**config.mk**
```make
export PLATFORM = asap7
export DESIGN_NAME = pipe_ctrl
export DESIGN_NICKNAME = d
export VERILOG_FILES = /design/src/rtl/pipe_pkg.sv /design/src/rtl/pipe_stall_chain.sv /design/src/rtl/pipe_ctrl.sv
export SDC_FILE = /design/constraint.sdc
export NUM_CORES = 1
export LEC_CHECK = 0
export ABC_AREA = 1
export CAP_MARGIN = 15
export CELL_PAD_IN_SITES_DETAIL_PLACEMENT = 0
export CELL_PAD_IN_SITES_GLOBAL_PLACEMENT = 2
export CORE_ASPECT_RATIO = 0.75
export CORE_MARGIN = 1
export CORE_UTILIZATION = 40
export CORNER = BC
export DETAILED_ROUTE_END_ITERATION = 8
export DONT_BUFFER_PORTS = 1
export PLACE_DENSITY = 0.85
export SLEW_MARGIN = 10
export SYNTH_ARGS = -nofsm -noshare
export SYNTH_HDL_FRONTEND = slang
export SYNTH_SLANG_ARGS = --single-unit
```
**constraint.sdc**
```tcl
# times in ps, capacitances in fF
create_clock -name clk -period 340 [get_ports clk]
set_clock_uncertainty 5 [all_clocks]
set_input_delay 85 -clock clk [delete_from_list [all_inputs] [get_ports clk]]
set_output_delay 85 -clock clk [all_outputs]
set_load 2 [all_outputs]
```
**src/rtl/pipe_pkg.sv**
```systemverilog
// pipe_pkg: shared stage indices, refill-counter width and sequencer state type
package pipe_pkg;
  localparam int STG_IF = 0;
  localparam int STG_ID = 1;
  localparam int STG_EX = 2;
  localparam int STG_MA = 3;
  localparam int STG_WB = 4;
  localparam int RC_W   = 4;
  typedef enum logic {RUN, FLUSH} pipe_state_t;
endpackage

```
**src/rtl/pipe_stall_chain.sv**
```systemverilog
// pipe_stall_chain: combinational stall/clear generation from valid, busy and flush
module pipe_stall_chain #(
  parameter int NSTAGE = 5,
  parameter int FS_W   = $clog2(NSTAGE)
) (
  input  logic [NSTAGE-1:0] valid,
  input  logic [NSTAGE-1:0] busy,
  input  logic              flush_req,
  input  logic [FS_W-1:0]   flush_stage,
  output logic [NSTAGE-1:0] stall,
  output logic [NSTAGE-1:0] clear
);
  logic [NSTAGE-1:0] raw;
  logic [NSTAGE-1:0] fmask;
  genvar i;
  for (i = 0; i < NSTAGE; i++) begin : g_stg
    assign fmask[i] = flush_req && (int'(flush_stage) >= i);
    if (i == NSTAGE - 1) begin : g_old
      assign raw[i] = busy[i] & valid[i];
    end else begin : g_young
      assign raw[i] = valid[i] & (busy[i] | raw[i+1]);
    end
    // A flushed stage never holds; its squashed slot is reloaded as a bubble.
    assign stall[i] = raw[i] & ~fmask[i];
    if (i == 0) begin : g_head
      assign clear[i] = fmask[i];
    end else begin : g_tail
      assign clear[i] = fmask[i] | (~stall[i] & stall[i-1]);
    end
  end
endmodule

```
**src/rtl/pipe_ctrl.sv**
```systemverilog
// pipe_ctrl: pipeline stall/clear/valid sequencer with flush refill window and stall perf counter
module pipe_ctrl
  import pipe_pkg::*;
#(
  parameter int NSTAGE     = 5,
  parameter int REFILL_CYC = 2,
  parameter int CNT_W      = 16
) (
  input  logic                      clk,
  input  logic                      rst_n,
  input  logic                      fetch_valid,
  input  logic [NSTAGE-1:0]         busy,
  input  logic                      flush_req,
  input  logic [$clog2(NSTAGE)-1:0] flush_stage,
  input  logic                      perf_clr,
  output logic [NSTAGE-1:0]         stall,
  output logic [NSTAGE-1:0]         clear,
  output logic [NSTAGE-1:0]         valid,
  output logic                      fetch_en,
  output logic                      flushing,
  output logic [CNT_W-1:0]          stall_cnt
);
  localparam logic [RC_W-1:0] RLD = RC_W'(REFILL_CYC - 1);
  pipe_state_t       state_q, state_d;
  logic [RC_W-1:0]   rcnt_q, rcnt_d;
  logic [NSTAGE-1:0] valid_q, valid_d, feed;
  logic [CNT_W-1:0]  stall_cnt_q, stall_cnt_d;
  pipe_stall_chain #(.NSTAGE(NSTAGE)) u_chain (
    .valid(valid_q),
    .busy(busy),
    .flush_req(flush_req),
    .flush_stage(flush_stage),
    .stall(stall),
    .clear(clear)
  );
  // Next valid bits, refill FSM and saturating stall counter
  always_comb begin
    fetch_en    = (state_q == RUN) & ~flush_req & ~stall[STG_IF];
    flushing    = state_q == FLUSH;
    feed        = {valid_q[NSTAGE-2:0] & ~stall[NSTAGE-2:0], fetch_valid & fetch_en};
    valid_d     = ~clear & ((stall & valid_q) | (~stall & feed));
    state_d     = flush_req ? FLUSH : (state_q == FLUSH && rcnt_q == '0) ? RUN : state_q;
    rcnt_d      = flush_req ? RLD : (state_q == FLUSH && rcnt_q != '0) ? rcnt_q - 1'b1 : rcnt_q;
    stall_cnt_d = perf_clr ? '0 : (state_q == RUN && stall[STG_IF] && ~&stall_cnt_q) ? stall_cnt_q + 1'b1 : stall_cnt_q;
  end
  // State registers with asynchronous reset
  always_ff @(posedge clk or negedge rst_n) begin
    if (!rst_n) begin
      state_q     <= RUN;
      rcnt_q      <= '0;
      valid_q     <= '0;
      stall_cnt_q <= '0;
    end else begin
      state_q     <= state_d;
      rcnt_q      <= rcnt_d;
      valid_q     <= valid_d;
      stall_cnt_q <= stall_cnt_d;
    end
  end
  assign valid     = valid_q;
  assign stall_cnt = stall_cnt_q;
endmodule

```
**asap7_excerpts/config.mk**
```make
# Excerpt of asap7/config.mk
# A value set with ?= is a default, which the design's own settings replace.
export DONT_USE_CELLS          = *x1p*_ASAP7* *xp*_ASAP7*
export DONT_USE_CELLS          += SDF* ICG*
export PLACE_DENSITY ?= 0.60
export MIN_ROUTING_LAYER       ?= M2
export MIN_CLK_ROUTING_LAYER   ?= M4
export MAX_ROUTING_LAYER       ?= M7
```
**asap7_excerpts/tech.lef**
```lef
# Excerpt of asap7/lef/asap7_tech_1x_201209.lef
LAYER M1
  TYPE ROUTING ;
  DIRECTION VERTICAL ;
  PITCH 0.036 ;
  WIDTH 0.018 ;
END M1
LAYER M2
  TYPE ROUTING ;
  DIRECTION HORIZONTAL ;
  WIDTH 0.018 ;
  PITCH 0.045 0.036 ;
END M2
LAYER M3
  TYPE ROUTING ;
  DIRECTION VERTICAL ;
  PITCH 0.036 ;
  WIDTH 0.018 ;
END M3
LAYER M4
  TYPE ROUTING ;
  DIRECTION HORIZONTAL ;
  PITCH 0.048 ;
  WIDTH 0.024 ;
END M4
LAYER M5
  TYPE ROUTING ;
  DIRECTION VERTICAL ;
  PITCH 0.048 ;
  WIDTH 0.024 ;
END M5
LAYER M6
  TYPE ROUTING ;
  DIRECTION HORIZONTAL ;
  PITCH 0.064 ;
  WIDTH 0.032 ;
END M6
LAYER M7
  TYPE ROUTING ;
  DIRECTION VERTICAL ;
  PITCH 0.064 ;
  WIDTH 0.032 ;
  TYPE ROUTING ;
  DIRECTION VERTICAL ;
END M7
# Excerpt of asap7/lef/asap7sc7p5t_28_R_1x_220121a.lef
SITE asap7sc7p5t
  CLASS CORE ;
  SIZE 0.054 BY 0.270 ;
END asap7sc7p5t
```
**asap7_excerpts/setRC.tcl**
```tcl
# Excerpt of asap7/setRC.tcl
# kohm/um and fF/um, for estimates until the routed wires are extracted.
set_layer_rc -layer M2 -resistance 4.62311E-02 -capacitance 1.84542E-01
set_layer_rc -layer M3 -resistance 3.63251E-02 -capacitance 1.53955E-01
set_layer_rc -layer M4 -resistance 2.03083E-02 -capacitance 1.89434E-01
set_layer_rc -layer M5 -resistance 1.93005E-02 -capacitance 1.71593E-01
set_layer_rc -layer M6 -resistance 1.18619E-02 -capacitance 1.76146E-01
set_layer_rc -layer M7 -resistance 1.25311E-02 -capacitance 1.47030E-01
set_wire_rc -signal -resistance 3.23151E-02 -capacitance 1.73323E-01
set_wire_rc -clock -resistance 5.13971E-02 -capacitance 1.44549E-01
```
**asap7_excerpts/cells.lib**
```liberty
/* An excerpt, not the whole library; the values are those that the flow read. It holds, for a
   selection of cell families, the type with the most total area after synthesis (run 1). Some cells
   of the worst setup path after layout (run 1) are included. Delay tables are given for some arcs
   of that path, cut to the rows and columns near its slews and loads. Of an arc's conditions, only
   those that set its delay on the path are kept. All files have the units and conditions of the
   first. Other cells, attributes and tables are omitted. */
/* asap7/lib/NLDM/asap7sc7p5t_AO_RVT_FF_nldm_211120.lib.gz */
library (asap7sc7p5t_AO_RVT_FF_nldm_211120) {
  delay_model : table_lookup;
  capacitive_load_unit (1,ff);
  leakage_power_unit : "1pW";
  time_unit : "1ps";
  voltage_unit : "1V";
  nom_temperature : 0;
  nom_voltage : 0.77;
  operating_conditions (PVT_0P77V_0C) {
    process : 1;
    temperature : 0;
    voltage : 0.77;
  }
  lu_table_template (delay_template_7x7_x1) {
    variable_1 : input_net_transition;
    variable_2 : total_output_net_capacitance;
  }
  cell (AOI21x1_ASAP7_75t_R) {
    area : 0.11664;
    pin (Y) {
      direction : output;
      function : "(!A1 * !B) + (!A2 * !B)";
      timing () {
        related_pin : "A1";
        timing_sense : negative_unate;
        timing_type : combinational;
        cell_fall (delay_template_7x7_x1) {
          index_1 ("10, 20, 40");
          index_2 ("0.36, 0.72, 1.44, 2.88");
          values ( \
            "6.77372, 7.69023, 9.24866, 12.1756", \
            "8.44254, 9.59539, 11.6772, 15.1407", \
            "10.4824, 11.9973, 14.7353, 19.315" \
          );
        }
      }
    }
    pin (A1) {
      direction : input;
      capacitance : 1.23979;
    }
    pin (A2) {
      direction : input;
      capacitance : 1.08977;
    }
    pin (B) {
      direction : input;
      capacitance : 1.24162;
    }
  }
}
/* asap7/lib/NLDM/asap7sc7p5t_INVBUF_RVT_FF_nldm_220122.lib.gz */
library (asap7sc7p5t_INVBUF_RVT_FF_nldm_211120) {
  lu_table_template (delay_template_7x7_x1) {
    variable_1 : input_net_transition;
    variable_2 : total_output_net_capacitance;
  }
  cell (INVx1_ASAP7_75t_R) {
    area : 0.04374;
    leakage_power () {
      value : 32.6162;
    }
    pin (Y) {
      direction : output;
      function : "!A";
      timing () {
        related_pin : "A";
        timing_sense : negative_unate;
        timing_type : combinational;
        cell_fall (delay_template_7x7_x1) {
          index_1 ("10, 20, 40");
          index_2 ("0.72, 1.44, 2.88, 5.76");
          values ( \
            "5.91043, 7.93671, 11.3697, 17.9746", \
            "7.4414, 10.1602, 14.3589, 21.2492", \
            "9.35102, 13.0167, 18.6943, 27.2499" \
          );
        }
      }
    }
    pin (A) {
      direction : input;
      capacitance : 0.683716;
    }
  }
}
/* asap7/lib/NLDM/asap7sc7p5t_OA_RVT_FF_nldm_211120.lib.gz */
library (asap7sc7p5t_OA_RVT_FF_nldm_211120) {
  lu_table_template (delay_template_7x7_x1) {
    variable_1 : input_net_transition;
    variable_2 : total_output_net_capacitance;
  }
  cell (OA21x2_ASAP7_75t_R) {
    area : 0.10206;
    pin (Y) {
      direction : output;
      function : "(A1 * B) + (A2 * B)";
      timing () {
        related_pin : "B";
        timing_sense : positive_unate;
        timing_type : combinational;
        when : "(A1 * !A2)";
        cell_fall (delay_template_7x7_x1) {
          index_1 ("5, 10, 20");
          index_2 ("2.88, 5.76, 11.52");
          values ( \
            "14.6307, 18.3546, 25.2463", \
            "16.2854, 20.017, 26.9148", \
            "19.4093, 23.1649, 30.0666" \
          );
        }
      }
    }
    pin (A1) {
      direction : input;
      capacitance : 0.618357;
    }
    pin (A2) {
      direction : input;
      capacitance : 0.64849;
    }
    pin (B) {
      direction : input;
      capacitance : 0.636321;
    }
  }
  cell (OAI21x1_ASAP7_75t_R) {
    area : 0.11664;
    pin (Y) {
      direction : output;
      function : "(!A1 * !A2) + (!B)";
      timing () {
        related_pin : "A2";
        timing_sense : negative_unate;
        timing_type : combinational;
        cell_rise (delay_template_7x7_x1) {
          index_1 ("5, 10, 20");
          index_2 ("1.44, 2.88");
          values ( \
            "9.5004, 13.1941", \
            "10.7015, 14.4116", \
            "12.7978, 16.8088" \
          );
        }
      }
    }
    pin (A1) {
      direction : input;
      capacitance : 1.23921;
    }
    pin (A2) {
      direction : input;
      capacitance : 1.07892;
    }
    pin (B) {
      direction : input;
      capacitance : 1.37889;
    }
  }
}
/* asap7/lib/NLDM/asap7sc7p5t_SIMPLE_RVT_FF_nldm_211120.lib.gz */
library (asap7sc7p5t_SIMPLE_RVT_FF_nldm_250407) {
  lu_table_template (delay_template_7x7) {
    variable_1 : input_net_transition;
    variable_2 : total_output_net_capacitance;
  }
  cell (AND3x1_ASAP7_75t_R) {
    area : 0.08748;
    pin (Y) {
      direction : output;
      function : "(A * B * C)";
      timing () {
        related_pin : "A";
        timing_sense : positive_unate;
        timing_type : combinational;
        cell_rise (delay_template_7x7) {
          index_1 ("20, 40");
          index_2 ("2.88, 5.76");
          values ( \
            "26.9087, 34.9106", \
            "30.4629, 38.6268" \
          );
        }
      }
    }
    pin (A) {
      direction : input;
      capacitance : 0.653322;
    }
    pin (B) {
      direction : input;
      capacitance : 0.612447;
    }
    pin (C) {
      direction : input;
      capacitance : 0.645417;
    }
  }
  cell (NAND2x2_ASAP7_75t_R) {
    area : 0.1458;
    cell_leakage_power : 146.047;
    leakage_power () {
      value : 146.047;
    }
    pin (Y) {
      direction : output;
      function : "(!A) + (!B)";
    }
    pin (A) {
      direction : input;
      capacitance : 2.09909;
    }
    pin (B) {
      direction : input;
      capacitance : 2.22176;
    }
  }
  cell (NOR2x1_ASAP7_75t_R) {
    area : 0.08748;
    cell_leakage_power : 45.8729;
    leakage_power () {
      value : 45.8729;
    }
    pin (Y) {
      direction : output;
      function : "(!A * !B)";
    }
    pin (A) {
      direction : input;
      capacitance : 1.08944;
    }
    pin (B) {
      direction : input;
      capacitance : 1.10419;
    }
  }
}
/* asap7/lib/NLDM/asap7sc7p5t_SEQ_RVT_FF_nldm_220123.lib */
library (asap7sc7p5t_SEQ_RVT_FF_nldm_220123) {
  lu_table_template (delay_template_7x7) {
    variable_1 : input_net_transition;
    variable_2 : total_output_net_capacitance;
  }
  cell (DFFASRHQNx1_ASAP7_75t_R) {
    area : 0.37908;
    leakage_power () {
      value : 190.671;
    }
    pin (QN) {
      direction : output;
      function : "IQN";
      timing () {
        related_pin : "CLK";
        timing_sense : non_unate;
        timing_type : rising_edge;
        cell_fall (delay_template_7x7) {
          index_1 ("20, 40, 80");
          index_2 ("2.88, 5.76, 11.52");
          values ( \
            "51.0991, 60.73, 76.2625", \
            "55.2367, 64.8754, 80.4174", \
            "60.7485, 70.3828, 85.9414" \
          );
        }
      }
    }
    pin (CLK) {
      direction : input;
      capacitance : 0.503152;
    }
    pin (D) {
      direction : input;
      capacitance : 0.623429;
    }
    pin (RESETN) {
      direction : input;
      capacitance : 0.802909;
    }
    pin (SETN) {
      direction : input;
      capacitance : 1.16446;
    }
    ff (IQN,IQNN) {
      clear : "!SETN";
      clocked_on : "CLK";
      next_state : "!D";
      preset : "!RESETN";
    }
  }
}
```
# Yosys cells after proc, flatten, opt, wreduce, memory -nomap -nowiden
# Index checks and enable logic that the tools add are counted.
# W data, S select, Z words.
dict set report totals {
  mem_count 0
  latchBits 0
  register_bits 26
  inputBits 13
  elab_cells 75
  ramBits 0
  output_inout_bits 33
  mem_bits_ro 0
}
dict set report op_classes {
  n_eq_ne 0
  n_mul 0
  mux 6
  bitwise_logic 44
  div 0
  n_lt_le_gt_ge 4
  n_reduce_logical 15
  n_addsub 2
  shift 0
}
# op n
set ops {}
lappend ops {{$mux W16} 2}
lappend ops {{$and A1 B1 Y1} 17}
lappend ops {{$add A16 B1 Y16 const B} 1}
lappend ops {{$reduce_and A16 Y1} 1}
lappend ops {{$and A5 B5 Y5} 3}
lappend ops {{$not A1 Y1} 11}
lappend ops {{$not A5 Y5} 2}
lappend ops {{$logic_and A1 B1 Y1} 8}
lappend ops {{$mux W4} 2}
lappend ops {{$or A1 B1 Y1} 8}
lappend ops {{$ge A3 B2 Y1 const B} 2}
lappend ops {{$reduce_bool A2 Y1} 3}
lappend ops {{$or A5 B5 Y5} 1}
lappend ops {{$and A4 B4 Y4} 1}
lappend ops {{$logic_not A4 Y1} 1}
lappend ops {{$not A4 Y4} 1}
lappend ops {{$reduce_bool A4 Y1} 1}
lappend ops {{$sub A4 B1 Y4 const B} 1}
lappend ops {{$ge A3 B1 Y1 const B} 1}
lappend ops {{$ge A3 B3 Y1 const B} 1}
lappend ops {{$mux W1} 2}
lappend ops {{$logic_not A1 Y1} 1}

# Logic depth before layout (Yosys ltp)
# Gate-level depths: netlist (run 1).
dict set report depth {
  depth_word 16
  mapped_depth 11
  ltp_nobuf 10
}

# Modules after synthesis
# A second synthesis (run 1) with hierarchy kept.
dict set report hier_totals {
  hier_cells 230
  area_unflattened_um2 27.673
}
# module instances cells_each seq_area_each_um2 area_each_um2
set by_module_without_submodules {}
lappend by_module_without_submodules {pipe_ctrl 1 200 9.856 25.180}
lappend by_module_without_submodules {pipe_stall_chain 1 30 0.000 2.493}

# Worst setup path before layout (run 1)
# No wires, ideal clock.
dict set report synth_path {
  path_kind {input to output}
  start {input flush_req}
  end {output clear[4]}
  required_time_ps 250.0
  arrival_ps 208.4
  cell_stages 7
  path_buffers 2
  path_slack_ps 41.6
  cell_sequence {BUFx2 -> INVx1 -> NOR2x1 -> OAI21x1 -> AND3x1 -> BUFx2 -> AO21x1}
}
dict set report synth_via {
  elab_cells_between_ends 9
  classes_between {7 x bitwise; 2 x reduce/logical}
}
# element line_no
set synth_lines {}
lappend synth_lines {{start: declaration} pipe_ctrl.sv:13} ;# input logic flush_req,
lappend synth_lines {{$logic_and A1 B1 Y1} pipe_stall_chain.sv:17} ;# assign fmask[i] = flush_req && (int'(flush_stage) >= i);
lappend synth_lines {{$not A1 Y1} pipe_stall_chain.sv:24} ;# assign stall[i] = raw[i] & ~fmask[i];
lappend synth_lines {{$and A1 B1 Y1} pipe_stall_chain.sv:24}
lappend synth_lines {{via stall[3]} pipe_ctrl.sv:16} ;# output logic [NSTAGE-1:0] stall,
lappend synth_lines {{$and A1 B1 Y1} pipe_stall_chain.sv:28} ;# assign clear[i] = fmask[i] | (~stall[i] & stall[i-1]);
lappend synth_lines {{$or A1 B1 Y1} pipe_stall_chain.sv:28}
lappend synth_lines {{end: declaration} pipe_ctrl.sv:17} ;# output logic [NSTAGE-1:0] clear,
# The timed path passes the listed nets, and every way through them passes these cells.

# Worst setup path in the final report (run 1)
dict set report layout_path {
  start {register valid_q[3], in the netlist valid[3]}
  end {output clear[1]}
}
dict set report layout_via {
  elab_cells_between_ends 12
  classes_between {12 x bitwise}
}
# element line_no
set layout_lines {}
lappend layout_lines {{start: declaration} pipe_ctrl.sv:26} ;# logic [NSTAGE-1:0] valid_q, valid_d, feed;
lappend layout_lines {{start signal: assignment} pipe_ctrl.sv:56} ;# valid_q <= valid_d;
lappend layout_lines {{$and A1 B1 Y1} pipe_stall_chain.sv:21} ;# assign raw[i] = valid[i] & (busy[i] | raw[i+1]);
lappend layout_lines {{$or A1 B1 Y1} pipe_stall_chain.sv:21}
lappend layout_lines {{$and A1 B1 Y1} pipe_stall_chain.sv:21}
lappend layout_lines {{$or A1 B1 Y1} pipe_stall_chain.sv:21}
lappend layout_lines {{$and A1 B1 Y1} pipe_stall_chain.sv:21}
lappend layout_lines {{$and A1 B1 Y1} pipe_stall_chain.sv:24}
lappend layout_lines {{via stall[1]} pipe_ctrl.sv:16}
lappend layout_lines {{$not A1 Y1} pipe_stall_chain.sv:28}
lappend layout_lines {{$and A1 B1 Y1} pipe_stall_chain.sv:28}
lappend layout_lines {{$or A1 B1 Y1} pipe_stall_chain.sv:28}
# The timed path passes the listed nets, and every way through them passes these cells.

# The excerpt's cells in the synthesized netlist (run 1)
# lib_cell n area_um2
set synth_cells_by_type {}
lappend synth_cells_by_type {DFFASRHQNx1 26 9.856}
lappend synth_cells_by_type {NAND2x2 34 4.957}
lappend synth_cells_by_type {NOR2x1 18 1.575}
lappend synth_cells_by_type {INVx1 33 1.443}
lappend synth_cells_by_type {AOI21x1 10 1.166}
lappend synth_cells_by_type {OAI21x1 10 1.166}
lappend synth_cells_by_type {AND3x1 13 1.137}
lappend synth_cells_by_type {OA21x2 5 0.510}
lappend synth_cells_by_type {{types not in the excerpt (16)} 72 8.442}
lappend synth_cells_by_type {total 221 30.254}

# Slew, load and delay along the final worst setup path (run 1)
# Loads are pin plus wire capacitance. Wire resistance can move a delay away from a plain table lookup.
dict set report layout_path_start {
  path_kind {register to output}
  launch_clk_at_ps 37.9
}
# lib_cell pins edges wire_delay_in_ps input_slew_ps fanout load_fF cell_delay_ps out_arrival_ps
set layout_arcs {}
lappend layout_arcs {DFFASRHQNx1 CLK->QN rise->fall 0.0 33.8 3 3.57 56.1 94.0}
lappend layout_arcs {INVx1 A->Y fall->rise 0.3 31.2 3 4.29 23.1 117.4}
lappend layout_arcs {AOI21x1 A1->Y rise->fall 0.3 32.7 1 1.18 12.7 130.3}
lappend layout_arcs {OAI21x1 A2->Y fall->rise 0.1 15.1 2 2.14 13.6 144.0}
lappend layout_arcs {AND3x1 A->Y rise->rise 0.2 21.1 3 4.16 30.5 174.8}
lappend layout_arcs {INVx1 A->Y rise->fall 0.3 30.2 2 1.81 12.9 187.9}
lappend layout_arcs {OA21x2 B->Y fall->fall 0.1 16.3 2 3.48 18.9 206.9}
dict set report layout_capture {
  arrival_ps 207.1
  required_time_ps 250.0
  path_slack_ps 42.9
}

==> qor.yml, run 1 <==
die:
  die_x_um: 12.0
  pin_count: 46
  dieArea_um2: 115
  fp-row-count: 27
  start_util_pct: 41.5
  core_area_um2: 72.8
  die_h_um: 9.53
flow_run:
  drv_cap: 0
route:
  m2_length_um: 221
  ant_nets: 0
  dr_total_vias: 1796
  drt-wirelength-per-cell_um: 1.70
  drt_iter0_markers: 20
  wl_m4_um: 45
  drc_errors: 0
  routed_wl_um: 508
  avgViaCountPerCell: 6.01
  m3_length_um: 203
  firstDrtPassIters: 3
power:
  power_density_nw_per_um2: 7640
  p_seq_share_pct: 43.3
  power.share.combinational_pct: 31.7
  swShare_pct: 41.2
  p_sw_uw: 103
  power.total_uw: 250
  p_int_uw: 147
  p_leak_nw: 15.7
  peakVddDrop_v: 0.00257
  p_clk_share_pct: 24.9
clock_tree:
  post_cts_resized: 0
  cts-hold-fix-buffers: 0
  clock-sinks: 26
  root_buffer: "BUFx2"
  h-tree-depth: 1
  cts_buffers: 3
  worstSkewPairLatency_ps: 38
  cts_buffer_depth: 2
  clkTransAtPathRegs_ps: 34
  postCtsSetupBuffers: 0
  tritoncts: "built"
final_layout:
  area_growth_syn_to_layout_pct: 8.15
  drive_gt1_share_pct: 27.3
  utilization_pct: 44.9
  fin_nets: 259
  num_antenna_cells: 0
  final_common_cell: "NAND2x2"
  layout_common_cells: "NAND2x2 (34), INVx1 (33), DFFASRHQNx1 (26), TIEHIx1 (26), NAND2x1 (23)"
  nFillCells: 395
  finalInstanceArea_um2: 32.7
status:
  status: "completed"
placed_design:
  post-dp-hpwl_um: 408
  place_area_um2: 32.3
  portBuffers: 0
  gp_congestion: 0.548
timing:
  setup_viol: 0
  timing.final.crit_share_pct: 87.4
  slew_headroom_pct: 74.9
  slew_violations: 0
  hold_viol: 0
  fmax_mhz: 3370
  rsz0062_at_grt: "no"
  period_needed_ps: 297
  tightest_slew_ps: 80.3
  tns_ps: 0
yosys:
  syn_area_um2: 30.3
  yosysUniqueCellTypes: 24
  synth_fa_ha_area_share_pct: 0
  yosys_register_bits: 26
  syn-instance-count: 221
  avgSynthCellArea_um2: 0.137
  yosysSeqAreaShare_pct: 32.6
  synth-compound-area-share_pct: 13.6
  synthXorXnorAreaFrac_pct: 1.06
  yosys.area_share.simple_pct: 43.1
  synth_comb_area_leader: "simple AND/OR/NAND/NOR gates"
  synth_warnings: 1
critical_path:
  crit_path_start_kind: "flip-flop"
  worstPathRequired_ps: 250
  slowest_delay_ps: 56
  worst-path-buf-inv: 2
  worstPathCellList: "INVx1 -> AOI21x1 -> OAI21x1 -> AND3x1 -> INVx1 -> OA21x2"
  cp.arrival_ps: 207
  path_class: "flip-flop to output pin"
  crit_top_cell: "INVx1"
  critPathMaxFanout: 3
  worstSetupStartpoint: "valid[3]"
  slowest_stage: "DFFASRHQNx1"
  r2r-start: "stall_cnt[2]"
  endpoint_kind: "output pin"
  cp_top_family: "flip-flops"
global_route:
  grt_use_total_pct: 5.66
  grt_max_degree: 27
  grt_first_pass_wirelength_um: 835
  grt_pass1_vias: 1704
  grt-ovfl-total: 0
hold_path:
  min_path_type: "primary input to asynchronous set/reset pin"
[layout make-up]
type	count	area, um2	area share [%]
tap	54	1.57	4.81
inverter	42	1.97	6.02
multi-input combinational	145	17.5	53.5
sequential	26	9.86	30.1
tie	26	1.14	3.48
clock buffer	4	0.394	1.20
timing repair buffer	2	0.292	0.891
[flip-flops by register name, indices dropped and copies added (netlist names)]
signal	cells
valid	5
rcnt_q	4
flushing	1
stall_cnt	16
[worst paths after layout]
| kind | to | slack, ps | depth (start not counted) |
|---|---|---|---|
| max in group asynchronous | stall_cnt[6] | 298 | 0 |
| min | stall_cnt[4] | 19 | 0 |
| max reg2reg | stall_cnt[0] | 63 | 9 |
| min in group clk | rcnt_q[3] | 31 | 1 |
| min reg2reg | stall_cnt[15] | 36 | 1 |
| max | clear[1] | 43 | 6 |
[metrics by stage]
step | hold slack, ps | instances | setup slack (ps)
after floorplan | 33.3 | 246 | 41.6
after global placement | 34.5 | 295 | 62.2
after detailed placement | 34.7 | 295 | 60.4
after CTS | 17.8 | 299 | 42.0
after global routing | 15.8 | 299 | 35.0
final | 19.0 | 299 | 42.9
[cells in the mapped netlist]
cell type	instances	share of area, %
NAND2x2	34	16
BUFx12f	2	1.7
AO21x1	6	1.7
TIEHIx1	1	0.14
INVx1	33	4.8
OAI21x1	10	3.9
NOR2x2	2	0.96
DFFASRHQNx1	26	33
NAND3x2	2	1.9
NAND2x1	23	6.7
AOI211x1	1	0.58
NAND3x1	4	2.1
NOR3x1	5	2.7
AO32x1	3	1.2
BUFx2	5	1.2
NOR3x2	3	2.9
AND3x1	13	3.8
INVx2	9	1.7
XOR2x2	2	1.1
OA21x2	5	1.7
AOI21x1	10	3.9
AND2x2	2	0.58
OA211x2	2	0.77
NOR2x1	18	5.2
[metal layers]
metal	global-route usage, %	vias up	part of all wire, %
M5	1.54	0	7.5
M7	0	-	0
M6	0	0	0
M1	-	702	-
M4	2.64	36	8.9
M2	13.7	974	44
M3	9.88	84	40
[worst register-to-register path: stages, from the launching register on]
cell         delay [ps]
DFFASRHQNx1          58
NOR3x1               30
NAND2x2              23
NOR3x2               19
NAND3x2              19
NOR3x1               17
OAI21x1              42
BUFx6f               31
NAND2x2              13
NAND2x2               9
[power by group through the flow]
stage / clock, mW / combinational, mW / sequential, mW
4_1_cts: 0.0639 / 0.0798 / 0.109
6_report: 0.0623 / 0.0793 / 0.108
5_1_grt: 0.0672 / 0.0841 / 0.110
3_5_place_dp: 0 / 0.0797 / 0.111
3_3_place_gp: 0 / 0.0799 / 0.111
2_1_floorplan: 0 / 0.0778 / 0.109
[cells by family after synthesis]
| kind of cell | count (synthesis) |
|---|---|
| AO/OA/AOI/OAI | 37 |
| buffers and inverters | 49 |
| XOR/XNOR | 2 |
| AND/OR/NAND/NOR | 106 |
| flip-flops | 26 |
| other | 1 |
(Power assumes the default switching activity.)
==> run 2, diff against run 1 <==
CORE_UTILIZATION = 37   (was 40)
PLACE_DENSITY = 0.83   (was 0.85)
clock period = 265 ps   (was 340 ps; I/O delays follow)
==> qor.yml, run 2 (synthesized netlist as in run 1, its figures left out) <==
power:
  p_sw_uw: 133
  peakVddDrop_v: 0.00267
  p_leak_nw: 16.0
  power.share.combinational_pct: 35.3
  p_int_uw: 174
  power_density_nw_per_um2: 9290
  power.total_uw: 307
  p_clk_share_pct: 19.6
  swShare_pct: 43.4
  p_seq_share_pct: 45.1
placed_design:
  gp_congestion: 0.551
  post-dp-hpwl_um: 401
  portBuffers: 0
  place_ws_ps: 21.7
timing:
  slew_violations: 0
  slew_headroom_pct: 79.7
  tns_ps: 0
  tightest_slew_ps: 64.9
  timing.final.crit_share_pct: 97.0
  finalWorstSetupSlack_ps: 7.92
  period_needed_ps: 257
  hold_viol: 0
  rsz0062_at_grt: "yes"
  fmax_mhz: 3890
  setup_viol: 0
global_route:
  grt_use_total_pct: 5.41
  grt_pass1_vias: 1649
  grt-ovfl-total: 0
  grt_first_pass_wirelength_um: 847
  grt_max_degree: 21
critical_path:
  endpoint_kind: "output pin"
  crit_top_cell: "NOR2x1"
  worst-path-buf-inv: 1
  slowest_stage: "DFFASRHQNx1"
  worst-path-stages: 6
  worstPathRequired_ps: 194
  cp_top_family: "flip-flops"
  worstPathCellList: "INVx2 -> AOI21x1 -> OAI21x1 -> OA211x2 -> NOR2x1 -> NOR2x1"
  slowest_delay_ps: 53
  worstSetupStartpoint: "valid[4]"
  r2r-start: "stall_cnt[2]"
  cp.arrival_ps: 186
  critPathMaxFanout: 4
  r2r_end: "stall_cnt[0]"
  crit_end: "clear[3]"
  ff2ff_setup_slack_ps: 18
  crit_path_start_kind: "flip-flop"
  worstRegToRegCells: 9
  path_class: "flip-flop to output pin"
die:
  die_h_um: 9.83
  pin_count: 46
  start_util_pct: 38.6
  fp-row-count: 28
  core_area_um2: 78.4
  dieArea_um2: 122
  die_x_um: 12.4
route:
  drc_errors: 0
  drt-wirelength-per-cell_um: 1.70
  avgViaCountPerCell: 6.03
  routed_wl_um: 518
  ant_nets: 0
  drt_iter0_markers: 27
  firstDrtPassIters: 2
  dr_total_vias: 1832
clock_tree:
  cts_buffers: 3
  root_buffer: "BUFx2"
  clkTransAtPathRegs_ps: 32
  worstSkewPairLatency_ps: 37
  cts_buffer_depth: 2
  clock-sinks: 26
  tritoncts: "built"
  h-tree-depth: 1
final_layout:
  final_common_cell: "NAND2x2"
  multi_input_area_um2: 17.6
  drive_gt1_share_pct: 28.6
  num_antenna_cells: 0
  largest_register_ffs: 16
  utilization_pct: 42.2
  nFillCells: 420
  seqCellArea_um2: 9.86
  layout_common_cells: "NAND2x2 (34), INVx1 (33), DFFASRHQNx1 (26), TIEHIx1 (26), NAND2x1 (23)"
  fin_nets: 263
  area_growth_syn_to_layout_pct: 9.21
hold_path:
  min_path_type: "primary input to flip-flop"
  worstHoldStart: "flush_req"
status:
  status: "completed"
flow_run:
  drv_cap: 0
## run 2: changes by cell type in the layout (fill, tap and decap cells not counted)
cell	change
AND3x1	-1
BUFx8	-1
BUFx2	+2
BUFx3	+2
AND3x4	+1
## run 2: power by group through the flow
stage,Combinational (mW),Sequential (mW),Clock (mW)
2_1_floorplan,0.0998,0.140,0
3_3_place_gp,0.103,0.142,0
3_5_place_dp,0.102,0.142,0
4_1_cts,0.105,0.138,0.0630
5_1_grt,0.114,0.141,0.0658
6_report,0.108,0.138,0.0602
## run 2: routing by layer
| layer | routed length, um | track usage [%] |
|---|---|---|
| M2 | 225 | 13.7 |
| M3 | 215 | 9.33 |
| M4 | 43 | 2.29 |
| M5 | 33 | 1.39 |
| M6 | 0 | 0 |
| M7 | 0 | 0 |
## run 2: worst min path at each step
stage | cells after the start | slack [ps] | to
floorplan | 1 | 33 | stall_cnt[15]
global placement | 1 | 34 | stall_cnt[15]
detailed placement | 1 | 34 | stall_cnt[15]
CTS | 0 | 0.5 | valid[1]
global route | 1 | 11 | rcnt_q[3]
finish | 1 | 14 | rcnt_q[3]
## run 2: timing repair
action                                  in CTS  in global routing
cloned                                       0                  0
pin swaps                                    0                  4
hold endpoints to repair                     7                 19
endpoints found under the setup margin       2                  3
setup buffers                                1                  1
hold buffers                                 1                  1
gates resized for setup                      1                  1
## run 2: cell type report
| type | count | share of cell area [%] |
|---|---|---|
| clock buffers | 3 | 0.662 |
| multi-input cells | 145 | 53.3 |
| repair buffers | 6 | 1.85 |
| well taps | 56 | 4.94 |
| flip-flops and latches | 26 | 29.8 |
| tie cells | 26 | 3.44 |
| inverters | 42 | 5.96 |
## run 2: per-stage QoR
stage,area [um2],hold WS [ps],cells
floorplan,31.3,33.3,246
global placement,32.4,34.4,297
detailed placement,32.4,34.3,297
CTS,32.8,0.496,302
global route,33.0,11.4,304
finish,33.0,14.0,304
==> run 3, diff against run 2 <==
ABC_AREA = not set   (was 1)
CORE_UTILIZATION = 36   (was 37)
==> qor.yml, run 3 <==
route:
  drc_errors: 0
  m3_length_um: 227
  drt_iter0_markers: 57
  drt-wirelength-per-cell_um: 1.89
  m2_length_um: 202
  firstDrtPassIters: 4
  ant_nets: 0
  dr_total_vias: 1823
  avgViaCountPerCell: 6.68
  wl_m4_um: 55
  routed_wl_um: 516
yosys:
  yosys.area_share.simple_pct: 26.5
  async_flop_share_pct: 100
  syn_area_um2: 25.0
  synth_common_cells: "INVx1 (37), DFFASRHQNx1 (26), NOR2x1 (21)"
  synth_top_area_share_pct: 39.4
  yosysUniqueCellTypes: 26
  yosys-top-cells-area: "DFFASRHQNx1 (39%), AO31x2 (7.5%), NOR2x1 (7.4%), INVx1 (6.5%), OR3x1 (4.6%)"
  yosysMostFrequentCell: "INVx1"
  synth_fa_ha_area_share_pct: 0
  yosysSeqAreaShare_pct: 39.4
  syn-instance-count: 190
  synth_top_area_cell: "DFFASRHQNx1"
  avgSynthCellArea_um2: 0.132
  synthXorXnorAreaFrac_pct: 0
  synth-compound-area-share_pct: 23.0
  synth_warnings: 1
  yosys_register_bits: 26
  yosys_most_used_dff: "DFFASRHQNx1"
  synth_comb_area_leader: "simple AND/OR/NAND/NOR gates"
clock_tree:
  h-tree-depth: 1
  root_buffer: "BUFx2"
  cts_buffer_depth: 2
  clkTransAtPathRegs_ps: 32
  worstSkewPairLatency_ps: 38
  cts_buffers: 3
  clock-sinks: 26
  tritoncts: "built"
critical_path:
  worst-path-stages: 6
  path_class: "flip-flop to output pin"
  cp.arrival_ps: 201
  cp_top_family: "compound AO/OA/AOI/OAI gates"
  critPathMaxFanout: 4
  worstPathRequired_ps: 194
  worstPathCellList: "INVx2 -> NAND2x1 -> AO221x2 -> AOI211x1 -> INVx1 -> OA21x2"
  worstRegToRegCells: 10
  slowest_stage: "DFFASRHQNx1"
  endpoint_kind: "output pin"
  ff2ff_setup_slack_ps: 8
  worst-path-buf-inv: 2
  crit_path_start_kind: "flip-flop"
  slowest_delay_ps: 46
power:
  p_leak_nw: 13.6
  power_density_nw_per_um2: 8750
  peakVddDrop_v: 0.00299
  power.total_uw: 247
final_layout:
  drive_gt1_share_pct: 23.1
  num_antenna_cells: 0
  layout_common_cells: "INVx1 (36), DFFASRHQNx1 (26), TIEHIx1 (26), NOR2x1 (20), OR3x1 (13)"
  fin_nets: 236
  area_growth_syn_to_layout_pct: 12.9
  final_common_cell: "INVx1"
  nFillCells: 370
  largest_register_ffs: 16
timing:
  slew_violations: 0
  hold_viol: 0
  fmax_mhz: 3670
  finalWorstSetupSlack_ps: -7.65
  slew_headroom_pct: 73.3
  tightest_slew_ps: 85.6
  holdWs_ps: 13.8
  period_needed_ps: 273
  setup_viol: 2
  rsz0062_at_grt: "yes"
  tns_ps: -8.80
  timing.final.crit_share_pct: 103
global_route:
  grt_pass1_vias: 1629
  grt_first_pass_wirelength_um: 807
  grt_use_total_pct: 5.83
  grt-ovfl-total: 0
  grt_max_degree: 27
placed_design:
  gp_congestion: 0.543
  post-dp-hpwl_um: 381
  portBuffers: 0
  place_ws_ps: 13.7
status:
  status: "complete, but fails checks"
  violations: "negative setup slack"
die:
  die_x_um: 11.6
  start_util_pct: 37.2
  die_h_um: 9.22
  core_area_um2: 67.1
  dieArea_um2: 107
  pin_count: 46
  fp-row-count: 26
flow_run:
  drv_cap: 0
hold_path:
  whs_path_depth: 1
  min_path_type: "primary input to flip-flop"
-- run 3: cell count changes after synthesis, sizes merged, moves of 6 or more --
cell,previous run,this run
OR3,0,16
NAND2,57,2
OAI21,10,3
AND5,0,6
AOI21,10,4
NAND3,6,0
AO21,6,12
NOR3,8,2
AO31,0,8
-- run 3: per-stage QoR --
stage | utilization (%) | std cells | instance area [um2]
6_report | 42.0 | 273 | 28.2
3_5_place_dp | 40.9 | 266 | 27.5
5_1_grt | 42.0 | 273 | 28.2
4_1_cts | 41.5 | 270 | 27.9
2_1_floorplan | - | 215 | 26.1
3_3_place_gp | 40.9 | 266 | 27.5
-- run 3: final timing paths --
| path | startpoint | endpoint |
|---|---|---|
| max | valid[4] | clear[1] |
| min reg2reg | rcnt_q[3] | rcnt_q[3] |
| max reg2reg | valid[4] | stall_cnt[5] |
| min | flush_stage[2] | valid[4] |
| min in group asynchronous | rst_n | stall_cnt[10] |
| max in group asynchronous | rst_n | stall_cnt[13] |
-- run 3: kinds of logic after synthesis --
kind of cell    Yosys count
simple gates             70
buf+inv                  49
compound gates           44
flops                    26
other cells               1
-- run 3: final cells by class --
type,count,area [um2],share of cell area [%]
Inverter,37,1.63,5.79
Sequential cell,26,9.86,34.9
Multi-Input combinational cell,114,12.5,44.2
Clock buffer,3,0.219,0.775
Tap cell,52,1.52,5.37
Timing Repair Buffer,15,1.39,4.91
Tie cell,26,1.14,4.03
-- run 3: worst reg2reg max path, stage delays in order, from the launching register on --
cell	delay [ps]
DFFASRHQNx1	47
INVx2	11
NAND2x1	9
AO221x2	31
BUFx3	17
BUFx6f	12
BUFx3	14
OAI21x1	24
BUFx4f	27
AND5x1	32
AO21x1	13
-- run 3: power breakdown --
part / internal, mW / switching (mW) / leakage [nW]
Clock: 0.0156 / 0.0436 / 0.130
Combinational: 0.0283 / 0.0411 / 10.8
Sequential: 0.104 / 0.0146 / 2.65
Total: 0.148 / 0.0993 / 13.6
-- run 3: repair_timing --
| item | in CTS | in global routing |
|---|---|---|
| setup buffers | 1 | 3 |
| hold endpoints to repair | 0 | 26 |
| setup endpoints to repair | 4 | 5 |
| hold buffers | 0 | 1 |
| pin swaps | 5 | 7 |
| resized for setup | 3 | 4 |
-- run 3: metal layers --
metal,global-route usage [%],vias to the layer above,share of wire [%]
M7,0,-,0
M6,0,0,0
M5,2.09,0,6.0
M4,2.47,41,11
M3,10.2,115,44
M2,14.0,986,39
M1,-,681,-
